<file path="src/rtl/fifo_stream_reader.sv">
// fifo_stream_reader: drains an exact number of words from a synchronous FIFO
// into a valid/ready stream. A 2-entry output buffer hides the FIFO's one-cycle
// read latency, so reads are issued only when a buffer slot is guaranteed.
module fifo_stream_reader #(
    parameter int DATA_WIDTH = 32,
    parameter int LEN_WIDTH  = 16
) (
    input  logic                  clock,
    input  logic                  reset,
    input  logic [DATA_WIDTH-1:0] rd_data,
    input  logic                  empty,
    output logic                  rd_en,
    input  logic                  start,
    input  logic [LEN_WIDTH-1:0]  length,
    output logic                  busy,
    output logic                  done,
    output logic [DATA_WIDTH-1:0] out_data,
    output logic                  out_valid,
    input  logic                  out_ready,
    output logic                  out_last
);

    typedef enum logic [1:0] {
        IDLE = 2'd0,
        RUN  = 2'd1,
        DONE = 2'd2
    } state_t;

    state_t                state_q, state_d;
    logic [LEN_WIDTH-1:0]  issue_left_q, issue_left_d;
    logic [LEN_WIDTH-1:0]  deliver_left_q, deliver_left_d;
    logic                  inflight_q, inflight_d;
    logic [DATA_WIDTH-1:0] buf_q [2];
    logic [DATA_WIDTH-1:0] buf_d [2];
    logic                  head_q, head_d;
    logic                  tail_q, tail_d;
    logic [1:0]            buf_cnt_q, buf_cnt_d;
    logic                  pop;
    logic                  push;
    logic [2:0]            occ_after_pop;

    // Outputs and read issue, derived only from registered state plus empty/out_ready
    always_comb begin
        out_valid     = (buf_cnt_q != 2'd0);
        out_data      = out_valid ? buf_q[head_q] : '0;
        out_last      = out_valid && (deliver_left_q == LEN_WIDTH'(1));
        busy          = (state_q != IDLE);
        done          = (state_q == DONE);
        pop           = out_valid && out_ready;
        push          = inflight_q;
        // slots that will be committed after this cycle's pop; a read issued
        // now lands next cycle, so it needs one of them to be free
        occ_after_pop = {1'b0, buf_cnt_q} + {2'b00, inflight_q} - {2'b00, pop};
        rd_en         = (state_q == RUN) && !empty && (issue_left_q != '0) &&
                        (occ_after_pop < 3'd2);
    end

    // Next-state: FSM, counters and output buffer bookkeeping
    always_comb begin
        state_d        = state_q;
        issue_left_d   = issue_left_q;
        deliver_left_d = deliver_left_q;
        head_d         = head_q;
        tail_d         = tail_q;
        buf_cnt_d      = buf_cnt_q;
        buf_d          = buf_q;
        inflight_d     = rd_en;

        case (state_q)
            IDLE: begin
                if (start) begin
                    if (length == '0) begin
                        state_d = DONE;
                    end else begin
                        state_d        = RUN;
                        issue_left_d   = length;
                        deliver_left_d = length;
                    end
                end
            end
            RUN: begin
                if (rd_en) issue_left_d = issue_left_q - LEN_WIDTH'(1);
                if (pop) begin
                    deliver_left_d = deliver_left_q - LEN_WIDTH'(1);
                    if (deliver_left_q == LEN_WIDTH'(1)) state_d = DONE;
                end
            end
            DONE:    state_d = IDLE;
            default: state_d = IDLE;
        endcase

        // rd_data of last cycle's read is written to the tail
        if (push) begin
            buf_d[tail_q] = rd_data;
            tail_d        = ~tail_q;
        end
        if (pop) head_d = ~head_q;

        case ({push, pop})
            2'b10:   buf_cnt_d = buf_cnt_q + 2'd1;
            2'b01:   buf_cnt_d = buf_cnt_q - 2'd1;
            default: buf_cnt_d = buf_cnt_q;
        endcase
    end

    // State registers; reset drops any buffered or in-flight data
    always_ff @(posedge clock or posedge reset) begin
        if (reset) begin
            state_q        <= IDLE;
            issue_left_q   <= '0;
            deliver_left_q <= '0;
            inflight_q     <= 1'b0;
            head_q         <= 1'b0;
            tail_q         <= 1'b0;
            buf_cnt_q      <= 2'd0;
            buf_q[0]       <= '0;
            buf_q[1]       <= '0;
        end else begin
            state_q        <= state_d;
            issue_left_q   <= issue_left_d;
            deliver_left_q <= deliver_left_d;
            inflight_q     <= inflight_d;
            head_q         <= head_d;
            tail_q         <= tail_d;
            buf_cnt_q      <= buf_cnt_d;
            buf_q[0]       <= buf_d[0];
            buf_q[1]       <= buf_d[1];
        end
    end

endmodule

</file>
<file path="config.mk">
export PLATFORM = ihp-sg13g2
export DESIGN_NAME = fifo_stream_reader
export DESIGN_NICKNAME = d
export VERILOG_FILES = /design/src/rtl/fifo_stream_reader.sv
export SDC_FILE = /design/constraint.sdc
export NUM_CORES = 1
export LEC_CHECK = 0
export ABC_AREA = 1
export BUFFER_PORTS_ARGS = -buffer_cell sg13g2_buf_2
export CORE_AREA = 35 35 173 176
export CTS_CLUSTER_SIZE = 7
export DETAILED_ROUTE_END_ITERATION = 7
export DIE_AREA = 0 0 208 211
export GPL_TIMING_DRIVEN = 0
export PLACE_DENSITY = 0.75
export RECOVER_POWER = 25
export SYNTH_ARGS = -nofsm -noshare
export SYNTH_HDL_FRONTEND = slang
export SYNTH_SLANG_ARGS = --single-unit
</file>
<file path="constraint.sdc">
create_clock -name clock -period 2.3 [get_ports clock]
set_input_delay 0.46 -clock clock [delete_from_list [all_inputs] [get_ports clock]]
set_output_delay 0.46 -clock clock [all_outputs]
set_load 0.005 [all_outputs]
</file>
<file path="ihp-sg13g2_excerpts/config.mk">
# Some lines of ihp-sg13g2/config.mk
# A value set with ?= is a default, which the design's own settings replace.
export DONT_USE_CELLS += \
sg13g2_lgcp_1 \
sg13g2_sighold \
sg13g2_slgcp_1 \
sg13g2_dfrbp_2
export IO_PLACER_V ?= Metal2
export IO_PLACER_H ?= Metal3
export CORE_MARGIN ?= 17.5
export PLACE_DENSITY ?= 0.65
export MIN_ROUTING_LAYER    ?= Metal2
export MAX_ROUTING_LAYER    ?= Metal5
</file>
<file path="ihp-sg13g2_excerpts/tech.lef">
# Some lines of ihp-sg13g2/lef/sg13g2_tech.lef
LAYER Metal2
  TYPE ROUTING ;
  DIRECTION VERTICAL ;
  PITCH 0.48 ;
  WIDTH 0.20 ;
END Metal2
LAYER Metal3
  TYPE ROUTING ;
  DIRECTION HORIZONTAL ;
  PITCH 0.42 ;
  WIDTH 0.20 ;
END Metal3
LAYER Metal4
  TYPE ROUTING ;
  DIRECTION VERTICAL ;
  PITCH 0.48 ;
  WIDTH 0.20 ;
END Metal4
LAYER Metal5
  TYPE ROUTING ;
  DIRECTION HORIZONTAL ;
  PITCH 0.42 ;
  WIDTH 0.20 ;
END Metal5
# Some lines of ihp-sg13g2/lef/sg13g2_stdcell.lef
SITE CoreSite
  CLASS CORE ;
  SIZE 0.48 BY 3.78 ;
END CoreSite
</file>
<file path="ihp-sg13g2_excerpts/setRC.tcl">
# Some lines of ihp-sg13g2/setRC.tcl
# kohm/um and pF/um, for estimates until the routed wires are extracted.
set_layer_rc -layer Metal2 -resistance 2.53519E-03 -capacitance 1.69121E-04
set_layer_rc -layer Metal3 -resistance 1.54329E-03 -capacitance 1.82832E-04
set_layer_rc -layer Metal4 -resistance 6.31424E-04 -capacitance 1.66454E-04
set_layer_rc -layer Metal5 -resistance 6.84051E-04 -capacitance 8.57431E-05
set_wire_rc -signal -resistance 2.07259E-03 -capacitance 1.73072E-04
set_wire_rc -clock -resistance 2.48603E-03 -capacitance 1.44812E-04
</file>
<file path="ihp-sg13g2_excerpts/cells.lib">
/* An excerpt, not the whole library; the values are those that the flow read. It holds, for a
   selection of cell families, the type with the most total area after synthesis of the first run.
   Some cells of the worst setup path after layout of the first run are included. Some of that
   path's arcs have their delay table, in full. Further tables are examples, with their first few
   index points only. Everything else is left out. */
/* ihp-sg13g2/lib/sg13g2_stdcell_typ_1p20V_25C.lib */
library (sg13g2_stdcell_typ_1p20V_25C) {
  delay_model : table_lookup;
  capacitive_load_unit (1,pf);
  leakage_power_unit : "1pW";
  time_unit : "1ns";
  voltage_unit : "1V";
  nom_temperature : 25;
  nom_voltage : 1.2;
  operating_conditions (sg13g2_stdcell_typ_1p20V_25C) {
    process : 1;
    temperature : 25;
    voltage : 1.2;
  }
  power_lut_template (POWER_7x7ds1) {
    variable_1 : input_transition_time;
    variable_2 : total_output_net_capacitance;
  }
  lu_table_template (TIMING_DELAY_7x7ds1) {
    variable_1 : input_net_transition;
    variable_2 : total_output_net_capacitance;
  }
  power_lut_template (passive_POWER_7x1ds1) {
    variable_1 : input_transition_time;
  }
  cell (sg13g2_a21oi_1) {
    area : 9.072;
    cell_leakage_power : 114.477;
    pin (Y) {
      direction : "output";
      function : "!((A1*A2)+B1)";
      max_capacitance : 0.3;
    }
    pin (A1) {
      direction : "input";
      capacitance : 0.00301392;
    }
    pin (A2) {
      direction : "input";
      capacitance : 0.00304949;
    }
    pin (B1) {
      direction : "input";
      capacitance : 0.00287829;
    }
  }
  cell (sg13g2_buf_2) {
    area : 9.072;
    pin (X) {
      direction : "output";
      function : "A";
      max_capacitance : 0.6;
      timing () {
        related_pin : "A";
        timing_sense : positive_unate;
        timing_type : combinational;
        cell_fall (TIMING_DELAY_7x7ds1) {
          index_1 ("0.0186, 0.0966, 0.174, 0.3294, 0.6408, 1.263, 2.5074");
          index_2 ("0.001, 0.0468, 0.078, 0.1296, 0.216, 0.36, 0.6");
          values ( \
            "0.0610477, 0.122568, 0.157706, 0.215185, 0.311077, 0.470558, 0.736255", \
            "0.0973287, 0.160149, 0.195372, 0.252816, 0.348678, 0.508213, 0.773823", \
            "0.121182, 0.185907, 0.221283, 0.278717, 0.374545, 0.533945, 0.799671", \
            "0.154834, 0.224317, 0.259635, 0.317004, 0.4127, 0.572011, 0.837483", \
            "0.200369, 0.278554, 0.314848, 0.371552, 0.466412, 0.625818, 0.890958", \
            "0.25536, 0.348347, 0.386094, 0.442896, 0.537948, 0.696205, 0.961124", \
            "0.323575, 0.436744, 0.478766, 0.539276, 0.635419, 0.794093, 1.05872" \
          );
        }
      }
    }
    pin (A) {
      direction : "input";
      capacitance : 0.00261926;
    }
  }
  cell (sg13g2_dfrbpq_1) {
    area : 48.9888;
    cell_leakage_power : 510.516;
    pin (Q) {
      direction : "output";
      function : "IQ";
      max_capacitance : 0.3;
    }
    pin (CLK) {
      direction : "input";
      capacitance : 0.00276968;
      internal_power () {
        rise_power (passive_POWER_7x1ds1) {
          index_1 ("0.0186, 0.0966, 0.174");
          values ( \
            "0.0110468, 0.0106605, 0.0106869" \
          );
        }
      }
    }
    pin (D) {
      direction : "input";
      capacitance : 0.00141962;
    }
    pin (RESET_B) {
      direction : "input";
      capacitance : 0.00508666;
    }
    ff (IQ,IQN) {
      clear : "RESET_B'";
      clocked_on : "CLK";
      next_state : "D";
    }
  }
  cell (sg13g2_inv_1) {
    area : 5.4432;
    cell_leakage_power : 63.0032;
    pin (Y) {
      direction : "output";
      function : "!(A)";
      max_capacitance : 0.3;
      timing () {
        related_pin : "A";
        timing_sense : negative_unate;
        timing_type : combinational;
        cell_fall (TIMING_DELAY_7x7ds1) {
          index_1 ("0.0186, 0.0966, 0.174, 0.3294, 0.6408, 1.263, 2.5074");
          index_2 ("0.001, 0.0234, 0.039, 0.0648, 0.108, 0.18, 0.3");
          values ( \
            "0.0198838, 0.0721482, 0.106608, 0.163526, 0.258838, 0.417664, 0.68239", \
            "0.0396842, 0.11785, 0.155482, 0.21366, 0.309006, 0.467732, 0.732414", \
            "0.0504068, 0.151895, 0.196172, 0.259858, 0.357974, 0.517016, 0.781368", \
            "0.0639681, 0.20284, 0.259958, 0.33725, 0.447722, 0.613551, 0.87889", \
            "0.0825663, 0.278092, 0.355484, 0.457674, 0.59548, 0.788178, 1.07181", \
            "0.10692, 0.382434, 0.493138, 0.633677, 0.820791, 1.06594, 1.40599", \
            "0.138582, 0.518518, 0.678865, 0.883179, 1.1421, 1.4823, 1.92415" \
          );
        }
      }
    }
    pin (A) {
      direction : "input";
      capacitance : 0.00286745;
    }
  }
  cell (sg13g2_nand2_1) {
    area : 7.2576;
    cell_leakage_power : 81.2456;
    pin (Y) {
      direction : "output";
      function : "!(A*B)";
      max_capacitance : 0.3;
    }
    pin (A) {
      direction : "input";
      capacitance : 0.00288593;
    }
    pin (B) {
      direction : "input";
      capacitance : 0.00297812;
    }
  }
  cell (sg13g2_nand4_1) {
    area : 10.8864;
    pin (Y) {
      direction : "output";
      function : "!(A*B*C*D)";
      max_capacitance : 0.3;
      timing () {
        related_pin : "D";
        timing_sense : negative_unate;
        timing_type : combinational;
        cell_fall (TIMING_DELAY_7x7ds1) {
          index_1 ("0.0186, 0.0966, 0.174, 0.3294, 0.6408, 1.263, 2.5074");
          index_2 ("0.001, 0.0234, 0.039, 0.0648, 0.108, 0.18, 0.3");
          values ( \
            "0.0829563, 0.26089, 0.383439, 0.585524, 0.924268, 1.4886, 2.429", \
            "0.108794, 0.289985, 0.412895, 0.615797, 0.954387, 1.51909, 2.45905", \
            "0.1265, 0.313436, 0.436884, 0.639755, 0.978807, 1.54337, 2.48389", \
            "0.15249, 0.354015, 0.480567, 0.684932, 1.02435, 1.58912, 2.53059", \
            "0.187634, 0.422377, 0.557601, 0.77073, 1.11463, 1.68012, 2.62139", \
            "0.228723, 0.531543, 0.685669, 0.918641, 1.28188, 1.86062, 2.80524", \
            "0.284925, 0.693449, 0.885356, 1.15815, 1.56272, 2.18255, 3.1595" \
          );
        }
      }
    }
    pin (A) {
      direction : "input";
      capacitance : 0.00287103;
    }
    pin (B) {
      direction : "input";
      capacitance : 0.00301034;
    }
    pin (C) {
      direction : "input";
      capacitance : 0.00302907;
    }
    pin (D) {
      direction : "input";
      capacitance : 0.00299934;
    }
  }
  cell (sg13g2_o21ai_1) {
    area : 9.072;
    cell_leakage_power : 126.64;
    pin (Y) {
      direction : "output";
      function : "!((A1+A2)*B1)";
      max_capacitance : 0.3;
      internal_power () {
        related_pin : "B1";
        rise_power (POWER_7x7ds1) {
          index_1 ("0.0186, 0.0966, 0.174");
          index_2 ("0.001, 0.0234, 0.039");
          values ( \
            "0.00172614, 0.00224959, 0.00224182", \
            "0.00156982, 0.00200902, 0.00204874", \
            "0.00172095, 0.00186158, 0.00200056" \
          );
        }
      }
    }
    pin (A1) {
      direction : "input";
      capacitance : 0.00337155;
    }
    pin (A2) {
      direction : "input";
      capacitance : 0.0033406;
    }
    pin (B1) {
      direction : "input";
      capacitance : 0.00320963;
    }
  }
}
</file>
Word level (Yosys, flattened, before mapping)
Cells that the tools add are included.
- add/sub/neg operators: 6
- $lt $le $gt $ge: 4
- equality and inequality tests: 10
- multiplexer cells: 19
- bitwise gates (word level): 4
- reduce and logical (&&, ||, !) cells: 17
- operator list (kind ; number):
    two-way mux 32 bit ; 5
    bitwise mux 64 bit ; 1
    two-way mux 16 bit ; 4
    case mux 16 bit (2 select lines) ; 2
    demux 32 bit (select 1 bit) ; 1
    subtractor 16 x 1 -> 16 bit, second input constant ; 2
    == test 16 x 1 -> 1 bit, second input constant ; 1
    zero test 16 bit ; 1
    nonzero test 16 bit ; 1
    two-way mux 2 bit ; 4
    != test 2 bit, second input constant ; 4
    case mux 2 bit (2 select lines) ; 2
    AND reduction 4 bit ; 2
    nonzero test 2 bit ; 4
    logical AND 1 bit ; 6
    == test 2 x 1 -> 1 bit, second input constant ; 2
    == test 2 bit, second input constant ; 2
    >= comparator 2 bit, second input constant ; 2
    inverter 1 -> 2 bit ; 2
    adder 2 x 1 -> 3 bit ; 1
    < comparator 3 x 2 -> 1 bit, second input constant ; 1
    AND reduction 3 bit ; 1
    subtractor 3 x 1 -> 3 bit ; 1
    adder 2 x 1 -> 2 bit, second input constant ; 1
    6 further kinds ; 7
- register bits: 103
- bits of input ports: 53
- output and inout bits: 37
- logic and storage cells: 69

Depth between registers and ports, before layout
Gate-level depths: netlist of the first run.
- word-level depth: 7
- depth in mapped cells: 14
- mapped depth without buffers: 14

Worst setup path after synthesis of the first run
No wires, ideal clock.
- path type: reg2out
- start point: register issue_left_q[0]
- end point: output rd_en
- arrival: 1.124 ns
- required time: 1.840 ns
- setup slack: 0.716 ns
- stages on the path, launching flop included: 9
- buffers on the path: 0
- path through: dfrbpq_1 nor2_2 nand4_1 nor3_2 nand4_1 nor3_2 nand2_2 nand2b_2 inv_1
- word-level cells in the longest chain between the ends: 3
- ends and longest elaborated chain (item ; line ; text):
    from (decl) ; 30 ; logic [LEN_WIDTH-1:0] issue_left_q, issue_left_d;
    from (signal assigned) ; 120 ; issue_left_q <= issue_left_d;
    nonzero test 16 bit ; 54 ; rd_en = (state_q == RUN) && !empty && (issue_left_q != '0) &&
    logical AND 1 bit (2 in series) ; 54 ;
    to (decl) ; 12 ; output logic rd_en,
Every way passes these cells.

Worst setup path in the final report of the first run
Same ends and word-level chain as after synthesis.

The excerpt's cells in the synthesized netlist of the first run
- instances and area (library cell ; number ; area (um2)):
    dfrbpq_1 ; 103 ; 5045.8
    o21ai_1 ; 144 ; 1306.4
    nand2_1 ; 99 ; 718.5
    inv_1 ; 112 ; 609.6
    a21oi_1 ; 58 ; 526.2
    nand4_1 ; 4 ; 43.5
    types not in the excerpt (20) ; 135 ; 1260.9
    total ; 655 ; 9511.0

Cell delays on the worst setup path of the routed design of the first run
With extracted wires. A load is pins plus wire; the timer also models wire resistance, so a delay can differ from the table's value at that load.
- path type: reg2out
- launch clock arrival: 0.3342 ns
- arc by arc (library cell ; arc ; edge in and out ; input wire delay (ns) ; input slew (ns) ; load (pF) ; cell delay (ns)):
    dfrbpq_1 ; CLK to Q ; rise to fall ; 0.0000 ; 0.0370 ; 0.0217 ; 0.2139
    nor2_2 ; A to Y ; fall to rise ; 0.0000 ; 0.0742 ; 0.0138 ; 0.0971
    nand4_1 ; A to Y ; rise to fall ; 0.0001 ; 0.0790 ; 0.0134 ; 0.1795
    nor3_2 ; C to Y ; fall to rise ; 0.0002 ; 0.1793 ; 0.0159 ; 0.1594
    nand4_1 ; D to Y ; rise to fall ; 0.0001 ; 0.1481 ; 0.0135 ; 0.2238
    nor3_2 ; B to Y ; fall to rise ; 0.0001 ; 0.1803 ; 0.0172 ; 0.1832
    nand2_2 ; A to Y ; rise to fall ; 0.0002 ; 0.1506 ; 0.0126 ; 0.0918
    nand2b_2 ; B to Y ; fall to rise ; 0.0001 ; 0.0681 ; 0.0105 ; 0.0488
    inv_1 ; A to Y ; rise to fall ; 0.0001 ; 0.0390 ; 0.0062 ; 0.0389
    buf_2 ; A to X ; fall to fall ; 0.0000 ; 0.0284 ; 0.0119 ; 0.0802
- arrival: 1.6519 ns
- required time: 1.8400 ns
- setup slack: 0.1881 ns

==> key figures, run 1 <==
Outcome
  – Status: finished with violations
  – Failing checks: fanout limit

Timing
  – Final worst path period need: approximately 2.1 ns
  – Max Transition Viols Final: 0
  – Max-fanout violation count: 1
  – Worst-Margin Slew: 0.269 ns
  – RSZ-0062 raised after global routing: no
  – Endpoints failing setup: 0
  – Setup TNS: 0 ns
  – Final period utilization: 0.918
  – Slew margin rel.: 0.893
  – Clock Skew: 0.00713 ns
  – Final hold vios: 0
  – Fmax: approximately 470 MHz

Detailed routing
  – Starting DRT DRC Count: 278
  – Drt via density: 5.95
  – DRT Pass-1 Iters: 4
  – Routed vias: approximately 4,900
  – # DRC: 0
  – Antenna Nets Post-Route: 0
  – Metal4 wire len: 1.08 mm
  – Final wirelength: 22.0 mm
  – DR WL/cell: approximately 27 µm
  – Wire length on Metal2: between 10 and 15 mm
  – Metal3 wire length: approximately 9.5 mm

Clock tree
  – Reg clk slew, reported paths: about 0.04 ns
  – Root Driver: buf_4
  – Clock sink count: between 100 and 150
  – Clk buf depth: 2
  – Skew-Pair Late Insertion Delay: 0.34 ns
  – Cts bufs inserted: 17
  – CTS tree: built
  – # H-tree levels: 4

Critical path
  – Worst path required time: approximately 1.8 ns
  – Setup CP Type: reg -> out
  – Maximum net fanout on the critical path: 4
  – Worst setup SP type: register
  – Critical path arrival: 1.65 ns
  – CP endpoint kind: output pin

Min path
  – Hold WC Path Type: reg -> reg

Place
  – IO buf count: 89
  – RePlAce Congestion: 0.536
  – Detailed-placement wirelength estimate: 17.7 mm

Synthesis
  – Sequential area share after synthesis: 0.531
  – Yosys reg bits: ~100
  – Dominant cell type by area after synthesis: dfrbpq_1
  – Yosys warning count: 1
  – Mapped Area: 9510 µm²
  – Mapped Cells: about 660
  – Avg Inst Size Synth: 14.5 µm²
  – Synth top area cells: dfrbpq_1 53%, o21ai_1 14%, nand2_1 7.6%, inv_1 6.4%, a21oi_1 5.5%
  – Netlist cell types: 26
  – Yosys top cell area share: 0.531
  – Syn_nets: approximately 700

Pwr
  – Flop pwr share: 0.513
  – Tot Pwr: 7.78 mW
  – Cell Int Power: approximately 5.3 mW
  – Switch share: 0.319
  – Leak: 531 nW
  – Clk pwr share: 0.127
  – Portion of total power attributed to combinational logic: 0.360
  – Power Density: between 600 and 700 nW/µm²
  – NetSw: 2.48 mW
  – Worst IR Drop VDD: about 7.1 mV

Cells and area
  – Ratio of cells with drive above 1 in the final layout: 0.147
  – Sequential Area: about 5000 µm²
  – # diodes: 0
  – Fill cells: just over 1,000
  – Synth-to-layout area growth: 17.7%
  – Nets: just under 900
  – Area of the multi-input gates: roughly 3500 µm²
  – Commonest non-fill, non-tap cells in the layout: 144 x o21ai_1, 121 x inv_1, 103 x dfrbpq_1
  – Most common cell after layout, fill and taps aside: o21ai_1

Global routing
  – Largest net degree at the start of global routing: 17
  – First-pass GRT wire length: 33.2 mm
  – Congestion Overflow GR: 0
  – Vias in the first global route: 4,960
  – GRT Util Overall: 0.0663
  – Antenna violations before repair: 0

Flow run
  – Max-cap viol count: 0

Floorplan
  – Die width: 208 µm
  – Rows: 36
  – CORE AREA: ~19,000 µm²
  – Starting Density: 0.507
  – Tap cells: 0
  – IO Pins: 90
  – Die area: 43,900 µm²
  – Die Ht: 211 µm
-- power by group through the flow --
stage               logic [mW]  registers [mW]  clock network [mW]
floorplan                 1.73            3.93                   0
global placement          2.55            3.98                   0
detailed placement        2.79            4.01                   0
CTS                       2.81            3.99                1.00
global route              3.16            4.04                1.07
finish                    2.80            3.99               0.984
-- critical path: stages, from the launching register on --
cell and delay [ns]:
dfrbpq_1 0.21, nor2_2 0.10, nand4_1 0.18, nor3_2 0.16
nand4_1 0.22, nor3_2 0.18, nand2_2 0.09, nand2b_2 0.05
inv_1 0.04, buf_2 0.08
-- kinds of logic after synthesis --
| kind of cell | after synthesis | synth area share |
|---|---|---|
| AOI/OAI and AO/OA | 208 | 0.200 |
| and+or+nand+nor | 189 | 0.161 |
| buffers and inverters | 148 | 0.0967 |
| DFF | 103 | 0.531 |
| xor gates and xnor gates | 6 | 0.00916 |
| muxes | 1 | 0.00191 |
-- final timing paths --
kind | end | depth (start not counted) | start | slack, ns
worst max-delay path | rd_en | 9 | issue_left_q[0] | 0.19
worst min register to register | tail_q | 1 | tail_q | 0.29
worst max register to register | issue_left_q[11] | 12 | issue_left_q[0] | 0.40
max in group asynchronous | buf_q[48] | 6 | reset | 1.03
worst min-delay path | tail_q | 1 | tail_q | 0.29
min in group asynchronous | deliver_left_q[13] | 3 | reset | 0.64
-- per-layer routing --
metal,GRT usage,vias to the layer above,part of all wire
Metal5,0,-,0
Metal4,0.00186,0,0.049
Metal3,0.103,154,0.43
Metal2,0.166,2244,0.52
Metal1,-,2537,-
-- flip-flops by register name, indices dropped and copies added (netlist names) --
register and cells:
buf_q 64, deliver_left_q 16, issue_left_q 16, buf_cnt_q 2, state_q 2, head_q 1, inflight_q 1, tail_q 1
-- synth_stat cells, drive strengths merged --
| cell | instances |
|---|---|
| buf | 36 |
| a21o | 3 |
| nor3 | 7 |
| nand3 | 6 |
| mux2 | 1 |
| a22oi | 2 |
| nor2b | 4 |
| nor4 | 7 |
| nand3b | 2 |
| nand2 | 100 |
| nand4 | 4 |
| o21ai | 144 |
| xnor2 | 3 |
| a21oi | 59 |
| nor2 | 44 |
| inv | 112 |
| dfrbpq | 103 |
| nand2b | 14 |
| and2 | 1 |
| xor2 | 3 |
-- layout make-up --
type                    instances  area share
flip-flops and latches        103       0.451
inverters                     112      0.0545
clock inverters                 9     0.00438
plain buffers                  36      0.0277
multi-input cells             404       0.317
repair buffers                149       0.111
clock buffers                  17      0.0350
-- through the flow --
stage	setup WS [ns]	util	std cells	instance area, µm²	hold slack, ns
2_1_floorplan	0.716	-	655	9510	0.264
3_3_place_gp	0.270	0.551	744	10300	0.275
3_5_place_dp	0.215	0.571	796	10700	0.276
4_1_cts	0.0339	0.594	822	11100	0.289
5_1_grt	0.0233	0.597	830	11200	0.284
6_report	0.188	0.597	830	11200	0.287
-- repair_timing --
item | in CTS | in global routing
setup endpoints to repair | 0 | 1
hold buffers | 0 | 0
setup buffers | 0 | 8
endpoints found under the hold margin | 0 | 0
resized for setup | 0 | 0
Note: power is estimated with default switching activity, not from simulation.
==> run 2, diff against run 1 <==
--- a/config.mk
+++ b/config.mk
@@ -13,7 +13,7 @@
 export DIE_AREA = 0 0 208 211
 export GPL_TIMING_DRIVEN = 0
 export PLACE_DENSITY = 0.75
-export RECOVER_POWER = 25
+export RECOVER_POWER = 100
 export SYNTH_ARGS = -nofsm -noshare
 export SYNTH_HDL_FRONTEND = slang
 export SYNTH_SLANG_ARGS = --single-unit
==> run 2 against run 1 <==
  * The flow still finishes with violations (fanout limit)
  * Sequential cell count unchanged
  * Final cell count unchanged
  * Clock skew about the same
  * Setup slack gained 0.0027 ns
  * Power down 1.8%
  * Sequential power about the same
  * Critical endpoint unchanged
  * Largest power group unchanged
==> key figures, run 2 (synthesis gave the netlist of run 1 again) <==
Outcome
  – Status: finished with violations
  – Failing checks: fanout limit

Pwr
  – Leak: approximately 530 nW
  – Power Density: approximately 690 nW/µm²
  – Worst IR Drop VDD: between 6 and 7 mV

Floorplan
  – Rows: 36
  – Die Ht: 211 µm
  – Die width: roughly 210 µm
  – CORE AREA: between 15,000 and 20,000 µm²
  – Starting Density: 0.507
  – IO Pins: 90
  – Die area: around 44,000 µm²
  – Tap cells: 0

Cells and area
  – Max reg flops: between 60 and 70
  – Largest Register: buf_q
  – Synth-to-layout area growth: 16.7%
  – Commonest non-fill, non-tap cells in the layout: 144 x o21ai_1, 131 x buf_1, 121 x inv_1
  – Post-route cell area: around 11,000 µm²
  – Final Util: 0.592
  – Most common cell after layout, fill and taps aside: o21ai_1
  – # diodes: 0
  – Ratio of cells with drive above 1 in the final layout: 0.0964
  – Top Registers: buf_q (64), deliver_left_q (16), issue_left_q (16)
  – Nets: 876
  – Fill cells: 1,042

Global routing
  – Largest net degree at the start of global routing: 17
  – GRT Util Overall: 0.0663
  – Congestion Overflow GR: 0
  – Antenna violations before repair: 0
  – First-pass GRT wire length: ~33 mm
  – Vias in the first global route: a little under 5,000

Critical path
  – Worst path required time: between 1.5 and 2 ns
  – CP endpoint kind: output pin
  – Worst reg2reg path startpoint: issue_left_q[0]
  – Maximum net fanout on the critical path: 4
  – Reg-to-reg setup timing slack: approximately 0.2 ns
  – CP startpoint: issue_left_q[0]
  – Setup CP Type: reg -> out
  – Critical path arrival: about 1.7 ns
  – FF-to-FF End: issue_left_q[1]
  – Worst setup SP type: register
  – Reg2Reg Depth: 12

Timing
  – Endpoints failing setup: 0
  – Max Transition Viols Final: 0
  – Max-fanout violation count: 1
  – Worst-Margin Slew: 0.291 ns
  – Final period utilization: 0.917
  – Final hold vios: 0
  – Setup TNS: 0 ns
  – Clock Skew: 0.00748 ns
  – Fmax: between 400 and 500 MHz
  – Hold_ws: 0.287 ns
  – Final worst path period need: about 2.1 ns
  – RSZ-0062 raised after global routing: no
  – Slew margin rel.: 0.884

Place
  – RePlAce Congestion: around 0.54
  – Placed cell areas: between 10,000 and 15,000 µm²
  – Detailed-placement wirelength estimate: about 18 mm
  – IO buf count: between 80 and 90

Detailed routing
  – # DRC: 0
  – Starting DRT DRC Count: 280
  – Antenna Nets Post-Route: 0
  – Final wirelength: about 22 mm
  – DRT Pass-1 Iters: 5
  – DR WL/cell: 26.5 µm
  – Routed vias: between 4,000 and 5,000
  – Drt via density: ~6.0

Clock tree
  – Cts bufs inserted: 17
  – CTS tree: built
  – Clock sink count: 103
  – Root Driver: buf_4
  – Clk buf depth: 2
  – Reg clk slew, reported paths: 0.04 ns
  – # H-tree levels: 4
  – Hold_buf cts: 0
  – Skew-Pair Late Insertion Delay: roughly 0.33 ns

Min path
  – Hold path cells: 1
  – Hold Path End: tail_q
  – Hold_sp: tail_q
  – Hold WC Path Type: reg -> reg

Flow run
  – Max-cap viol count: 0
[run 2: changes by cell type in the layout (fill, tap and decap cells not counted), moves of 2 or more]
cell,delta
buf_1,+38
buf_2,-38
buf_8,-2
dlygate4sd1_1,+2
[run 2: area by class of cell]
type | count | area (µm²) | area share
Sequential cell | 103 | 5050 | 0.455
Multi-Input combinational cell | 404 | 3540 | 0.319
Timing Repair Buffer | 149 | 1170 | 0.106
Inverter | 112 | 610 | 0.0549
Clock buffer | 17 | 392 | 0.0353
Buffer | 36 | 292 | 0.0263
Clock inverter | 9 | 49.0 | 0.00441
[run 2: worst max-delay path by stage]
stage / end / slack, ns / cells past startpoint
final: rd_en / 0.19 / 9
after global routing: issue_left_q[1] / 0.02 / 12
after CTS: rd_en / 0.03 / 9
after detailed placement: deliver_left_q[4] / 0.22 / 13
after global placement: deliver_left_q[4] / 0.27 / 12
after floorplan: rd_en / 0.72 / 8
[run 2: timing repair]
| item | in CTS | in global routing |
|---|---|---|
| resized for setup | 0 | 0 |
| setup buffers | 0 | 8 |
| hold endpoints to repair | 0 | 0 |
| setup endpoints to repair | 0 | 1 |
[run 2: power by group]
group / total (mW) / internal [mW] / switching, mW
sequential: 3.99 / 3.67 / 0.325
combinational: 2.66 / 0.977 / 1.68
clock: 0.987 / 0.537 / 0.450
[run 2: per-stage QoR]
stage	worst slack, ns	power [mW]	std cells
after floorplan	0.716	5.66	655
after global placement	0.270	6.54	744
after global routing	0.0204	8.13	830
after CTS	0.0339	7.80	822
final	0.191	7.64	830
after detailed placement	0.215	6.80	796
[run 2: per-layer routing]
layer / part of all wire / routed length, µm / global-route usage
Metal2: 0.52 / 11400 / 0.166
Metal3: 0.43 / 9450 / 0.103
Metal4: 0.054 / 1200 / 0.00186
Metal5: 0.00036 / 8 / 0
[run 2: worst max-delay path, stage by stage, from the launching register on]
cell	delay (ns)
dfrbpq_1	0.21
nor2_2	0.10
nand4_1	0.18
nor3_2	0.16
nand4_1	0.22
nor3_2	0.18
nand2_2	0.09
nand2b_2	0.04
inv_1	0.04
buf_1	0.08
==> run 3, diff against run 2 <==
--- a/config.mk
+++ b/config.mk
@@ -11,8 +11,9 @@
 export CTS_CLUSTER_SIZE = 7
 export DETAILED_ROUTE_END_ITERATION = 7
 export DIE_AREA = 0 0 208 211
+export GPL_ROUTABILITY_DRIVEN = 0
 export GPL_TIMING_DRIVEN = 0
-export PLACE_DENSITY = 0.75
+export PLACE_DENSITY = 0.86
 export RECOVER_POWER = 100
 export SYNTH_ARGS = -nofsm -noshare
 export SYNTH_HDL_FRONTEND = slang
==> run 3 against run 2 <==
  * The run still ends with fanout limit unresolved
  * Non-clock buffer count down 4
  * Clock skew fell by 0.0039 ns
  * Via count down 0.70%
  * Maximum frequency fell by 2.3%
  * Combinational power rose by 4%
  * Global-route usage shrank 0.16 points
  * Final cell count is 0.48% lower
  * Cell area up 0.57%
  * Critical endpoint unchanged
  * Largest cell class unchanged
  * Highest routed layer is now Metal4
==> key figures, run 3 (synthesis gave the netlist of run 1 again) <==
Clock tree
  – Post-cts sizing count: 0
  – # H-tree levels: 4
  – Cts bufs inserted: 17
  – Root Driver: buf_4
  – Post-CTS Setup Bufs: 0
  – Clk buf depth: 2
  – Hold_buf cts: 0
  – CTS tree: built
  – Reg clk slew, reported paths: around 0.04 ns
  – Skew-Pair Late Insertion Delay: 0.34 ns
  – Clock sink count: between 100 and 150

Floorplan
  – Starting Density: 0.507
  – CORE AREA: approximately 19,000 µm²
  – Tap cells: 0
  – IO Pins: 90
  – Rows: 36
  – Die width: about 210 µm
  – Die area: between 40,000 and 50,000 µm²
  – Die Ht: ~210 µm

Outcome
  – Failing checks: fanout limit
  – Status: finished with violations

Critical path
  – Setup CP Type: reg -> out
  – Worst setup SP type: register
  – Critical path arrival: around 1.7 ns
  – CP endpoint kind: output pin
  – Worst path required time: approximately 1.8 ns
  – Maximum net fanout on the critical path: 4

Cells and area
  – Final Util: 0.595
  – Largest Register: buf_q
  – Fin cells: 826
  – Area of the multi-input gates: between 3000 and 4000 µm²
  – Commonest non-fill, non-tap cells in the layout: 144 x o21ai_1, 121 x inv_1, 103 x dfrbpq_1
  – Fill cells: roughly 980
  – Top Registers: buf_q (64), deliver_left_q (16), issue_left_q (16)
  – Max reg flops: 64
  – Ratio of cells with drive above 1 in the final layout: 0.145
  – Most common cell after layout, fill and taps aside: o21ai_1
  – # diodes: 0
  – Nets: around 870
  – Sequential Area: between 5000 and 6000 µm²
  – Synth-to-layout area growth: 17.4%

Detailed routing
  – # DRC: 0
  – Drt via density: ~6.0
  – DR WL/cell: 26.0 µm
  – Antenna Nets Post-Route: 0
  – Final wirelength: roughly 22 mm
  – DRT Pass-1 Iters: 4
  – Starting DRT DRC Count: 233
  – Routed vias: approximately 4,900

Timing
  – Final period utilization: 0.939
  – Max Transition Viols Final: 0
  – Max-fanout violation count: 1
  – Slew margin rel.: 0.895
  – Clock Skew: around 0.0036 ns
  – Hold_ws: 0.288 ns
  – Final worst path period need: roughly 2.2 ns
  – Final hold vios: 0
  – Setup TNS: 0 ns
  – Worst-Margin Slew: around 0.26 ns
  – Endpoints failing setup: 0
  – Fmax: around 460 MHz

Place
  – IO buf count: between 80 and 90
  – Inst Count DP: 795
  – Detailed-placement wirelength estimate: roughly 17 mm

Global routing
  – GRT Util Overall: 0.0647
  – First-pass GRT wire length: between 30 and 40 mm
  – Largest net degree at the start of global routing: 17
  – Congestion Overflow GR: 0
  – Vias in the first global route: between 4,000 and 5,000
  – Antenna violations before repair: 0

Pwr
  – Worst IR Drop VDD: about 13 mV
  – Leak: approximately 540 nW
  – Power Density: just under 700 nW/µm²

Flow run
  – Max-cap viol count: 0

Min path
  – Hold WC Path Type: reg -> reg
-- run 3: cell type report --
cell class / instances / share of cell area
timing repair buffer: 145 / 0.108
buffer: 36 / 0.0278
clock inverter: 9 / 0.00439
inverter: 112 / 0.0546
multi-input combinational: 404 / 0.318
sequential: 103 / 0.452
clock buffer: 17 / 0.0351
-- run 3: stage by stage --
| step | area, µm² | setup slack (ns) | power (mW) |
|---|---|---|---|
| finish | 11200 | 0.141 | 7.74 |
| global placement | 10300 | 0.303 | 6.54 |
| floorplan | 9510 | 0.716 | 5.66 |
| detailed placement | 10700 | 0.266 | 6.77 |
| CTS | 11100 | 0.0285 | 7.77 |
| global route | 11200 | -0.0457 | 8.24 |
-- run 3: critical path, cell delays in order, from the launching register on --
cell and delay (ns):
dfrbpq_1 0.22, nor2_2 0.10, nand4_1 0.19, nor3_2 0.17, nand4_1 0.16, buf_2 0.12, nor3_2 0.16, nand2_2 0.09
nand2b_2 0.05, inv_1 0.04, buf_2 0.08
-- run 3: path summary, 6_finish.rpt --
path,endpoint,slack [ns],cells after the start,start
worst max-delay path,rd_en,0.14,10,issue_left_q[0]
min in group asynchronous,buf_q[55],0.62,4,reset
worst min register to register,buf_q[6],0.29,2,buf_q[6]
worst max register to register,issue_left_q[10],0.34,13,issue_left_q[0]
max in group asynchronous,buf_q[3],1.14,6,reset
worst min-delay path,buf_q[6],0.29,2,buf_q[6]
-- run 3: power breakdown --
part	switching, mW	internal [mW]
clock network	0.450	0.537
logic	1.68	1.09
registers	0.319	3.67
-- run 3: layer usage --
layer   track usage  routed length, µm  vias up
Metal1            -                  -     2535
Metal2        0.155              10700     2289
Metal3        0.106              10100      111
Metal4      0.00118                700        0
Metal5            0                  0        -
